File: src/rtl/gate_pkg.sv
// -----------------------------------------------------------------------------
// gate_pkg
// Shared constants for the gate bank.
//   OP_AND / OP_NAND / OP_NOR : op_sel encodings for the registered result mux.
//                               The fourth code (2'd3) is reserved and selects
//                               all zeros.
//   DEFAULT_WIDTH             : default operand/result width for every gate
//                               module and the bank top.
// -----------------------------------------------------------------------------
package gate_pkg;

    localparam logic [1:0] OP_AND  = 2'd0;
    localparam logic [1:0] OP_NAND = 2'd1;
    localparam logic [1:0] OP_NOR  = 2'd2;

    localparam int DEFAULT_WIDTH = 1;

endpackage : gate_pkg

File: src/rtl/and_gate.sv
// -----------------------------------------------------------------------------
// and_gate
// Bitwise two-input AND, purely combinational.
//   a, b : operands (WIDTH bits)
//   y    : a & b, evaluated independently per bit
// -----------------------------------------------------------------------------
module and_gate #(
    parameter int WIDTH = gate_pkg::DEFAULT_WIDTH
) (
    input  logic [WIDTH-1:0] a,
    input  logic [WIDTH-1:0] b,
    output logic [WIDTH-1:0] y
);

    for (genvar gi = 0; gi < WIDTH; gi++) begin : g_bit
        assign y[gi] = a[gi] & b[gi];
    end

endmodule : and_gate

File: src/rtl/nand_gate.sv
// -----------------------------------------------------------------------------
// nand_gate
// Bitwise two-input NAND, purely combinational.
//   a, b : operands (WIDTH bits)
//   y    : ~(a & b), evaluated independently per bit
// -----------------------------------------------------------------------------
module nand_gate #(
    parameter int WIDTH = gate_pkg::DEFAULT_WIDTH
) (
    input  logic [WIDTH-1:0] a,
    input  logic [WIDTH-1:0] b,
    output logic [WIDTH-1:0] y
);

    for (genvar gi = 0; gi < WIDTH; gi++) begin : g_bit
        assign y[gi] = ~(a[gi] & b[gi]);
    end

endmodule : nand_gate

File: src/rtl/nor_gate.sv
// -----------------------------------------------------------------------------
// nor_gate
// Bitwise two-input NOR, purely combinational.
//   a, b : operands (WIDTH bits)
//   y    : ~(a | b), evaluated independently per bit
// -----------------------------------------------------------------------------
module nor_gate #(
    parameter int WIDTH = gate_pkg::DEFAULT_WIDTH
) (
    input  logic [WIDTH-1:0] a,
    input  logic [WIDTH-1:0] b,
    output logic [WIDTH-1:0] y
);

    for (genvar gi = 0; gi < WIDTH; gi++) begin : g_bit
        assign y[gi] = ~(a[gi] | b[gi]);
    end

endmodule : nor_gate

File: src/rtl/and_nand_nor_bank.sv
// -----------------------------------------------------------------------------
// and_nand_nor_bank
// Bitwise AND/NAND/NOR bank with combinational outputs and a one-stage,
// valid-qualified registered copy plus a selectable registered result.
//   clk       : rising-edge clock for all registers
//   rst_n     : asynchronous active-low reset (clears q_* and out_valid)
//   a, b      : operands (WIDTH bits)
//   in_valid  : a, b, op_sel are valid this cycle; gates the capture
//   op_sel    : registered result select (AND, NAND, NOR, reserved -> zeros)
//   y_and     : combinational a & b
//   y_nand    : combinational ~(a & b)
//   y_nor     : combinational ~(a | b)
//   q_and, q_nand, q_nor : registered gate results, loaded when in_valid
//   q_sel     : registered op_sel-selected result, loaded when in_valid
//   out_valid : registered in_valid (q_* were loaded on the last edge)
// -----------------------------------------------------------------------------
module and_nand_nor_bank
    import gate_pkg::*;
#(
    parameter int WIDTH = DEFAULT_WIDTH
) (
    input  logic             clk,
    input  logic             rst_n,
    input  logic [WIDTH-1:0] a,
    input  logic [WIDTH-1:0] b,
    input  logic             in_valid,
    input  logic [1:0]       op_sel,
    output logic [WIDTH-1:0] y_and,
    output logic [WIDTH-1:0] y_nand,
    output logic [WIDTH-1:0] y_nor,
    output logic [WIDTH-1:0] q_and,
    output logic [WIDTH-1:0] q_nand,
    output logic [WIDTH-1:0] q_nor,
    output logic [WIDTH-1:0] q_sel,
    output logic             out_valid
);

    logic [WIDTH-1:0] sel_next;

    and_gate #(.WIDTH(WIDTH)) u_and (
        .a (a),
        .b (b),
        .y (y_and)
    );

    nand_gate #(.WIDTH(WIDTH)) u_nand (
        .a (a),
        .b (b),
        .y (y_nand)
    );

    nor_gate #(.WIDTH(WIDTH)) u_nor (
        .a (a),
        .b (b),
        .y (y_nor)
    );

    // Result select; the reserved code falls through to all zeros.
    always_comb begin
        sel_next = '0;
        case (op_sel)
            OP_AND:  sel_next = y_and;
            OP_NAND: sel_next = y_nand;
            OP_NOR:  sel_next = y_nor;
            default: sel_next = '0;
        endcase
    end

    // Data registers only load on valid cycles; out_valid follows in_valid
    // every edge so it drops as soon as a bubble arrives.
    always_ff @(posedge clk or negedge rst_n) begin
        if (!rst_n) begin
            q_and     <= '0;
            q_nand    <= '0;
            q_nor     <= '0;
            q_sel     <= '0;
            out_valid <= 1'b0;
        end else begin
            out_valid <= in_valid;
            if (in_valid) begin
                q_and  <= y_and;
                q_nand <= y_nand;
                q_nor  <= y_nor;
                q_sel  <= sel_next;
            end
        end
    end

endmodule : and_nand_nor_bank

File: config.mk
export PLATFORM = ihp-sg13g2
export DESIGN_NAME = and_nand_nor_bank
export DESIGN_NICKNAME = d
export VERILOG_FILES = /design/src/rtl/gate_pkg.sv /design/src/rtl/and_gate.sv /design/src/rtl/nand_gate.sv /design/src/rtl/nor_gate.sv /design/src/rtl/and_nand_nor_bank.sv
export SDC_FILE = /design/constraint.sdc
export NUM_CORES = 1
export LEC_CHECK = 0
export ABC_AREA = 1
export BUFFER_PORTS_ARGS = -buffer_cell sg13g2_buf_2
export CAP_MARGIN = 20
export CORE_AREA = 18 18 81 84
export DETAILED_ROUTE_END_ITERATION = 10
export DIE_AREA = 0 0 99 102
export MAX_ROUTING_LAYER = Metal4
export PLACE_DENSITY_LB_ADDON = 0.08
export SYNTH_ARGS = -nofsm -noshare
export SYNTH_HDL_FRONTEND = slang
export SYNTH_HIERARCHICAL = 1
export SYNTH_SLANG_ARGS = --single-unit
export TNS_END_PERCENT = 30
File: constraint.sdc
create_clock -name clk -period 1.16 [get_ports clk]
set_input_delay 0 -clock clk [delete_from_list [all_inputs] [get_ports clk]]
set_output_delay 0 -clock clk [all_outputs]
set_load 0.01 [all_outputs]
==> results of run 1 <==
per-layer routing:
metal / track usage (%) / vias up / share of wire [%]
Metal1: - / 121 / -
Metal2: 4.33 / 98 / 56
Metal3: 2.71 / 2 / 44
Metal4: 0 / 0 / 0.29
Metal5: - / - / 0
cell type report:
type	instances	area (um^2)
clock inverter	1	5.44
timing repair buffer	15	143
inverter	5	36.3
sequential	5	245
multi-input combinational	16	161
fill	302	3390
clock buffer	3	27.2
power breakdown:
part	total, mW	switching (mW)	internal [mW]
clock	0.0982	0.0447	0.0533
sequential	0.249	0.00442	0.245
combinational	0.0537	0.0278	0.0259
per-stage QoR:
stage / hold WS (ns) / worst slack (ns) / util [%] / power (mW) / instances
after floorplan: 0.0274 / 0.753 / - / 0.271 / 26
after global placement: 0.149 / 0.658 / 14.2 / 0.304 / 40
final: 0.0725 / 0.525 / 15.4 / 0.401 / 45
after global routing: 0.0629 / 0.454 / 15.4 / 0.425 / 45
after CTS: 0.0733 / 0.523 / 15.4 / 0.407 / 45
after detailed placement: 0.146 / 0.664 / 14.2 / 0.304 / 40
what timing repair did:
| item | CTS | global route |
|---|---|---|
| hold endpoints to repair | 1 | 0 |
| hold buffers | 1 | 0 |
| gates resized for setup | 0 | 0 |
state kept, by name (all words and copies together), names as in the netlist:
register,count
q_and,1
q_nand,1
q_nor,1
q_sel,1
out_valid,1
cell families (layout without fill, tap and decap cells):
| group | Yosys count | in the layout |
|---|---|---|
| DFF | 5 | 5 |
| muxes | 1 | 1 |
| AOI/OAI and AO/OA | 3 | 3 |
| buffers and inverters | 5 | 24 |
| and+or+nand+nor | 12 | 12 |
worst max-delay path, delay by kind of cell:
kind                   cells  cell delay (ns)
AO/OA/AOI/OAI              1             0.05
buffers and inverters      3             0.50
AND/OR/NAND/NOR            2             0.11
synth_stat cells:
master / instances / area share, %
a21oi_1: 2 / 4.1
inv_1: 2 / 2.5
mux2_1: 1 / 4.1
nand2_2: 4 / 9.8
inv_2: 2 / 3.3
nand2_1: 3 / 4.9
nor2_2: 2 / 4.9
a21oi_2: 1 / 3.3
nand3_1: 1 / 2.0
inv_4: 1 / 2.5
nor2_1: 2 / 3.3
dfrbpq_1: 5 / 55
placed cells by master, fill, tap and decap left out:
| cell | instances |
|---|---|
| nand3_1 | 1 |
| inv_4 | 1 |
| nor2_1 | 2 |
| buf_2 | 17 |
| dlygate4sd3_1 | 1 |
| a21oi_2 | 1 |
| inv_1 | 3 |
| inv_2 | 2 |
| a21oi_1 | 2 |
| mux2_1 | 1 |
| nand2_2 | 4 |
| dfrbpq_1 | 5 |
| nand2_1 | 3 |
| nor2_2 | 2 |
how the worst max path moves through the flow:
stage	startpoint	end	slack (ns)	depth (start not counted)
2_1_floorplan	q_nand$_DFFE_PN0P_	q_nand$_DFFE_PN0P_	0.75	1
3_3_place_gp	a	q_sel$_DFFE_PN0P_	0.66	6
3_5_place_dp	a	q_sel$_DFFE_PN0P_	0.66	6
4_1_cts	in_valid	q_sel$_DFFE_PN0P_	0.52	6
5_1_grt	in_valid	q_sel$_DFFE_PN0P_	0.45	6
6_report	in_valid	q_sel$_DFFE_PN0P_	0.53	6
==> results.yml, run 1 <==
detailed_routing:
  drt_pass1_iterations: 4
  vias: 221
  drc: 0
  wl_per_cell_um: 23.3
  drt-metal2-wl_um: 583
  routed_wl_um: 1050
  wl_metal3_um: 463
  dr_wl_metal4_um: 3
  drt_iter0_drc: 11
  ant_nets: 0
  vias_per_cell: 4.91
clocking:
  cts_tree: "built"
  clock-sinks: 5
  clock_path_buffers: 2
  clock_latency_ns: 0.14
  htreeDepth: 1
  numCtsBuffers: 3
  postCtsSetupBuffers: 0
  root_buffer: "buf_2"
  path_clk_slew_ns: 0.04
synthesis:
  synth-simple-area-share_pct: 25.0
  yosysUniqueCellTypes: 12
  synth_comb_area_leader: "simple AND/OR/NAND/NOR gates"
  synth.area.mux_share_pct: 4.10
  synth_area_um2: 443
  synth_cells: 26
  syn_avg_cell_area_um2: 17.0
  synth_compound_area_share_pct: 7.38
  ys_ff_latch: 5
  ys_warn_count: 6
  syn-num-nets: 33
  synth_xor_area_share_pct: 0
  yosysSeqAreaShare_pct: 55.3
global_routing:
  grt-ovfl-total: 0
  antenna_found_initial: 0
  gr-usage-all-layers_pct: 2.38
  grt_pass1_wl_um: 1660
  grt_pass1_vias: 246
  grt_max_degree: 8
sta:
  rsz0062_at_grt: "no"
  setup_viol: 0
  drv_fanout: 0
  hold_violations: 0
  clock.fmax_mhz: 1580
  tightest_slew_ns: 0.0798
  relSlewSlack_pct: 96.8
  drv_slew: 0
  setup_tns_ns: 0
  period_minus_slack_ns: 0.635
  period_share_pct: 54.7
  clock_skew_ns: 0
power:
  power_density_mw_per_mm2: 648
  p_leak_nw: 214
  ir_drop_mv: 1.26
worst_setup_path:
  reg2reg_setup_slack_ns: 0.75
  critPathMaxFanout: 7
  r2r_cells: 2
  rr_startpoint: "q_nor$_DFFE_PN0P_"
  path_cells: "dlygate4sd3_1 > buf_2 > inv_2 > a21oi_2 > nand3_1 > nand2_1"
  critPathKind: "in -> reg"
  r2r_end: "q_nor$_DFFE_PN0P_"
  cpMaxStageDelayCell: "dlygate4sd3_1"
  start_kind: "primary input"
  cp-end-kind: "register"
  crit_required_ns: 1.19
  critPathMaxStageDelay_ns: 0.35
  arrival_ns: 0.66
outcome:
  status: "finished clean"
floorplanning:
  core_mm2: 0.00401
  die_y_um: 102
  dieArea_mm2: 0.0101
  ioPinCount: 15
  taps: 0
  floorplan.initialDensity_pct: 11.0
  die_w_um: 99
  rows: 17
finish:
  layout.nets: 53
  antenna_cells: 0
  stdcell_area_um2: 619
  area_growth_pct: 39.8
  drive_above_1_share_pct: 60.0
placement:
  place_area_um2: 570
  place_congestion: 0.605
  numPortBuffers: 14
min_path:
  hp-class: "in -> async"
flow_run:
  maxCapViolCount: 0
Power figures use the tool's default switching activity.
==> run 2: changes to the inputs <==
==> constraint.sdc (replaced) <==
create_clock -name clk -period 0.8 [get_ports clk]
set_input_delay 0 -clock clk [delete_from_list [all_inputs] [get_ports clk]]
set_output_delay 0 -clock clk [all_outputs]
set_load 0.01 [all_outputs]
==> run 2 against run 1 <==
Compared with the run above:
- final area unchanged
- non-clock buffer count unchanged
- via count decreased by 2.3%
- global-route usage about the same
- register-to-register slack got worse by 0.36 ns
- clock skew unchanged
- die area unchanged
- critical endpoint unchanged
- largest cell class unchanged
==> results.yml, run 2 (synthesis gave the netlist of run 1 again) <==
detailed_routing:
  ant_nets: 0
  drt_pass1_iterations: 3
  routed_wl_um: 1090
  vias: 216
  drc: 0
  drt_iter0_drc: 7
  wl_per_cell_um: 24.1
  vias_per_cell: 4.80
power:
  clockPowerShare_pct: 24.9
  combPwrFrac_pct: 13.4
  p_leak_nw: 213
  power_density_mw_per_mm2: 945
  power.internal_uw: 469
  p_seq_share_pct: 61.7
  p_total_uw: 585
  swShare_pct: 19.7
  power.switching_uw: 115
  ir_drop_mv: 1.23
global_routing:
  grt_pass1_vias: 244
  grt_max_degree: 8
  grt-ovfl-total: 0
  antenna_found_initial: 0
  gr-usage-all-layers_pct: 2.33
  grt_pass1_wl_um: 1680
finish:
  layout.nets: 53
  drive_above_1_share_pct: 60.0
  ff_latch_area_um2: 245
  antenna_cells: 0
  fin_util_pct: 15.4
  fillers: 306
  area_growth_pct: 39.8
  layout_common_cells: "buf_2, dfrbpq_1, nand2_2"
  multi_input_area_um2: 161
  stdcell_area_um2: 619
  layout_commonest_cell: "buf_2"
worst_setup_path:
  crit_required_ns: 0.83
  critPathKind: "in -> reg"
  rr_startpoint: "q_nor$_DFFE_PN0P_"
  cp-end-kind: "register"
  critPathMaxFanout: 7
  cp-startpoint: "in_valid"
  reg2reg_setup_slack_ns: 0.39
  arrival_ns: 0.67
  r2r_end: "q_nor$_DFFE_PN0P_"
  r2r_cells: 2
  start_kind: "primary input"
min_path:
  hp-class: "in -> async"
floorplanning:
  ioPinCount: 15
  core_mm2: 0.00401
  dieArea_mm2: 0.0101
  rows: 17
  die_y_um: 102
  floorplan.initialDensity_pct: 11.0
  taps: 0
  die_w_um: 99
sta:
  setup_tns_ns: 0
  rsz0062_at_grt: "no"
  drv_slew: 0
  setup_ws_ns: 0.157
  hold_violations: 0
  setup_viol: 0
  period_share_pct: 80.4
  relSlewSlack_pct: 96.8
  tightest_slew_ns: 0.0799
  clock_skew_ns: 0
  period_minus_slack_ns: 0.643
  drv_fanout: 0
  clock.fmax_mhz: 1550
clocking:
  clock-sinks: 5
  post_cts_resized: 0
  clock_path_buffers: 2
  cts_tree: "built"
  numCtsBuffers: 3
  clock_latency_ns: 0.14
  htreeDepth: 1
  path_clk_slew_ns: 0.04
  root_buffer: "buf_2"
placement:
  place_congestion: 0.605
  numPortBuffers: 14
  place_area_um2: 570
  dp_slack_ns: 0.296
outcome:
  status: "finished clean"
flow_run:
  maxCapViolCount: 0
==> run 2: cell counts in the layout (fill, tap and decap cells not counted) <==
Identical to the previous run, type by type.
==> run 2: repair_timing <==
action	4_1_cts	5_1_grt
hold buffers	1	0
hold endpoints to repair	1	0
setup buffers	0	0
==> run 2: cell type report <==
type	count	share of cell area, %
repair buffers	15	23.2
flip-flops and latches	5	39.6
clock inverters	1	0.880
inverters	5	5.87
multi-input cells	16	26.1
clock buffers	3	4.40
==> run 2: power groups by stage <==
stage | Sequential (mW) | Clock (mW) | Combinational (mW)
after floorplan | 0.368 | 0 | 0.0249
after global placement | 0.364 | 0 | 0.0776
after detailed placement | 0.365 | 0 | 0.0771
after CTS | 0.362 | 0.146 | 0.0806
after global routing | 0.363 | 0.160 | 0.0882
final | 0.361 | 0.146 | 0.0783
==> run 2: critical path, cell delays in order <==
cell           delay [ns]
dlygate4sd3_1        0.35
buf_2                0.12
inv_2                0.04
a21oi_2              0.05
nand3_1              0.07
nand2_1              0.04
==> run 2: layer usage <==
metal | global-route usage [%] | wire length [um] | part of all wire, % | up-vias
Metal3 | 2.56 | 474 | 44 | 0
Metal4 | 0 | 0 | 0 | 0
Metal1 | - | - | - | 121
Metal5 | - | 0 | 0 | -
Metal2 | 4.37 | 611 | 56 | 95
==> run 2: how the worst max path moves through the flow <==
stage / endpoint / slack, ns / depth (start not counted)
after floorplan: q_nand$_DFFE_PN0P_ / 0.39 / 1
after global placement: q_sel$_DFFE_PN0P_ / 0.30 / 6
after detailed placement: q_sel$_DFFE_PN0P_ / 0.30 / 6
after CTS: q_sel$_DFFE_PN0P_ / 0.15 / 6
after global routing: q_sel$_DFFE_PN0P_ / 0.08 / 6
final: q_sel$_DFFE_PN0P_ / 0.16 / 6
==> run 2: stage by stage <==
| step | instances | hold WS, ns |
|---|---|---|
| 3_3_place_gp | 40 | 0.147 |
| 5_1_grt | 45 | 0.0697 |
| 6_report | 45 | 0.0710 |
| 4_1_cts | 45 | 0.0731 |
| 2_1_floorplan | 26 | 0.0274 |
| 3_5_place_dp | 40 | 0.149 |
==> run 3: changes to the inputs <==
--- a/config.mk
+++ b/config.mk
@@ -5,7 +5,7 @@
 export SDC_FILE = /design/constraint.sdc
 export NUM_CORES = 1
 export LEC_CHECK = 0
-export ABC_AREA = 1
+export ABC_AREA = 0
 export BUFFER_PORTS_ARGS = -buffer_cell sg13g2_buf_2
 export CAP_MARGIN = 20
 export CORE_AREA = 18 18 81 84
==> run 3 against run 2 <==
Compared with the run above:
- utilization fell by 1.3 points
- via count down 17%
- die area is the same
- non-clock buffer count unchanged
- global-route usage barely moved
- register-to-register slack is essentially flat
- critical path type unchanged
==> results.yml, run 3 <==
outcome:
  status: "finished clean"
sta:
  rsz0062_at_grt: "no"
  drv_slew: 0
  clock.fmax_mhz: 1660
  hold_violations: 0
  setup_viol: 0
  period_minus_slack_ns: 0.602
  tightest_slew_ns: 0.0872
  clock_skew_ns: 0
  whs_ns: 0.0714
  relSlewSlack_pct: 96.5
  drv_fanout: 0
  setup_tns_ns: 0
  period_share_pct: 75.3
clocking:
  numCtsBuffers: 3
  cts_tree: "built"
  clock-sinks: 5
  htreeDepth: 1
  root_buffer: "buf_2"
  clock_path_buffers: 2
  path_clk_slew_ns: 0.04
  clock_latency_ns: 0.15
  post_cts_resized: 0
placement:
  dp_hpwl_um: 843
  numPortBuffers: 14
  place_area_um2: 517
  place_congestion: 0.631
global_routing:
  grt_pass1_wl_um: 1550
  grt_max_degree: 7
  antenna_found_initial: 0
  grt-ovfl-total: 0
  grt_pass1_vias: 232
  gr-usage-all-layers_pct: 2.32
finish:
  layout_commonest_cell: "buf_2"
  layout_common_cells: "buf_2, dfrbpq_1, mux2_1"
  antenna_cells: 0
  layout.nets: 44
  fillers: 305
  drive_above_1_share_pct: 52.8
  fin_util_pct: 14.1
  stdcell_area_um2: 566
  area_growth_pct: 45.1
floorplanning:
  floorplan.initialDensity_pct: 9.73
  dieArea_mm2: 0.0101
  die_y_um: 102
  die_w_um: 99
  rows: 17
  taps: 0
  core_mm2: 0.00401
  ioPinCount: 15
detailed_routing:
  drc: 0
  drt_pass1_iterations: 2
  routed_wl_um: 1030
  vias_per_cell: 5.00
  ant_nets: 0
  wl_per_cell_um: 28.5
  drt_iter0_drc: 6
  vias: 180
worst_setup_path:
  start_kind: "primary input"
  crit_required_ns: 0.83
  r2r_cells: 1
  arrival_ns: 0.63
  cp-end-kind: "register"
  critPathKind: "in -> reg"
  critPathMaxFanout: 6
synthesis:
  synthFlopType: "dfrbpq_1"
  synth_area_um2: 390
  syn-num-nets: 24
  yosysTopAreaCellShare_pct: 62.8
  syn_avg_cell_area_um2: 22.9
  yosys.area.top_type: "dfrbpq_1"
  ys_ff_latch: 5
  synthTopCellsByCount: "dfrbpq_1, mux2_1"
  yosysUniqueCellTypes: 10
  synth_cells: 17
  yosysMostFrequentCell: "dfrbpq_1"
  ys_top_cells_by_area: "dfrbpq_1, mux2_1, nand2_2"
  yosysSeqAreaShare_pct: 62.8
  ys_warn_count: 6
flow_run:
  maxCapViolCount: 0
min_path:
  hp-class: "in -> async"
power:
  ir_drop_mv: 1.43
  p_total_uw: 576
  p_leak_nw: 217
  power_density_mw_per_mm2: 1020
[run 3: cell types whose count changed after synthesis]
cell | previous run | this run
mux2_1 | 1 | 4
nand2_1 | 3 | 0
nand2_2 | 4 | 1
inv_2 | 2 | 0
a21oi_1 | 2 | 1
a21oi_2 | 1 | 0
a22oi_1 | 0 | 1
and2_1 | 0 | 1
inv_1 | 2 | 1
inv_4 | 1 | 0
nand3_1 | 1 | 0
nor2_1 | 2 | 1
nor2_2 | 2 | 1
nor2b_1 | 0 | 1
[run 3: final timing paths]
path	startpoint	to	slack (ns)
worst max-delay path	in_valid	q_nor$_DFFE_PN0P_	0.20
worst max register to register	q_nor$_DFFE_PN0P_	q_nor$_DFFE_PN0P_	0.40
min in group clk	a	q_nand$_DFFE_PN0P_	0.12
max in group asynchronous	rst_n	q_sel$_DFFE_PN0P_	0.70
worst min-delay path	rst_n	out_valid$_DFF_PN0_	0.07
worst min register to register	q_sel$_DFFE_PN0P_	q_sel$_DFFE_PN0P_	0.30
[run 3: cell type report]
| type | instances | area, um^2 | share of cell area, % |
|---|---|---|---|
| sequential | 5 | 245 | 43.3 |
| clock buffer | 3 | 27.2 | 4.81 |
| inverter | 1 | 5.44 | 0.962 |
| multi-input combinational | 11 | 140 | 24.7 |
| clock inverter | 1 | 5.44 | 0.962 |
| timing repair buffer | 15 | 143 | 25.3 |
[run 3: where the power goes]
| group | switching, mW | internal [mW] | total [mW] |
|---|---|---|---|
| registers | 0.00572 | 0.355 | 0.361 |
| clock network | 0.0645 | 0.0772 | 0.142 |
| logic | 0.0328 | 0.0401 | 0.0729 |
[run 3: repair_timing]
item | in CTS | in global routing
hold endpoints to repair | 1 | 0
hold buffers | 1 | 0
setup buffers | 0 | 0
setup endpoints to repair | 0 | 0
[run 3: metal layers]
metal / global-route usage, % / up-vias / routed length (um)
Metal2: 4.09 / 81 / 564
Metal3: 2.75 / 0 / 463
Metal1: - / 99 / -
Metal4: 0 / 0 / 0
Metal5: - / - / 0
[run 3: cells by family after synthesis]
family                 Yosys count  share of synthesized area [%]
DFF                              5                           62.8
AOI/OAI and AO/OA                2                           5.11
and+or+nand+nor                  5                           12.1
muxes                            4                           18.6
buffers and inverters            1                           1.40
[run 3: metrics by stage]
step / setup WS (ns) / instances
2_1_floorplan: 0.324 / 17
3_3_place_gp: 0.219 / 31
3_5_place_dp: 0.199 / 31
4_1_cts: 0.191 / 36
5_1_grt: 0.190 / 36
6_report: 0.198 / 36
[run 3: critical path, stage by stage]
cell           delay [ns]
dlygate4sd3_1        0.35
buf_2                0.11
mux2_1               0.17
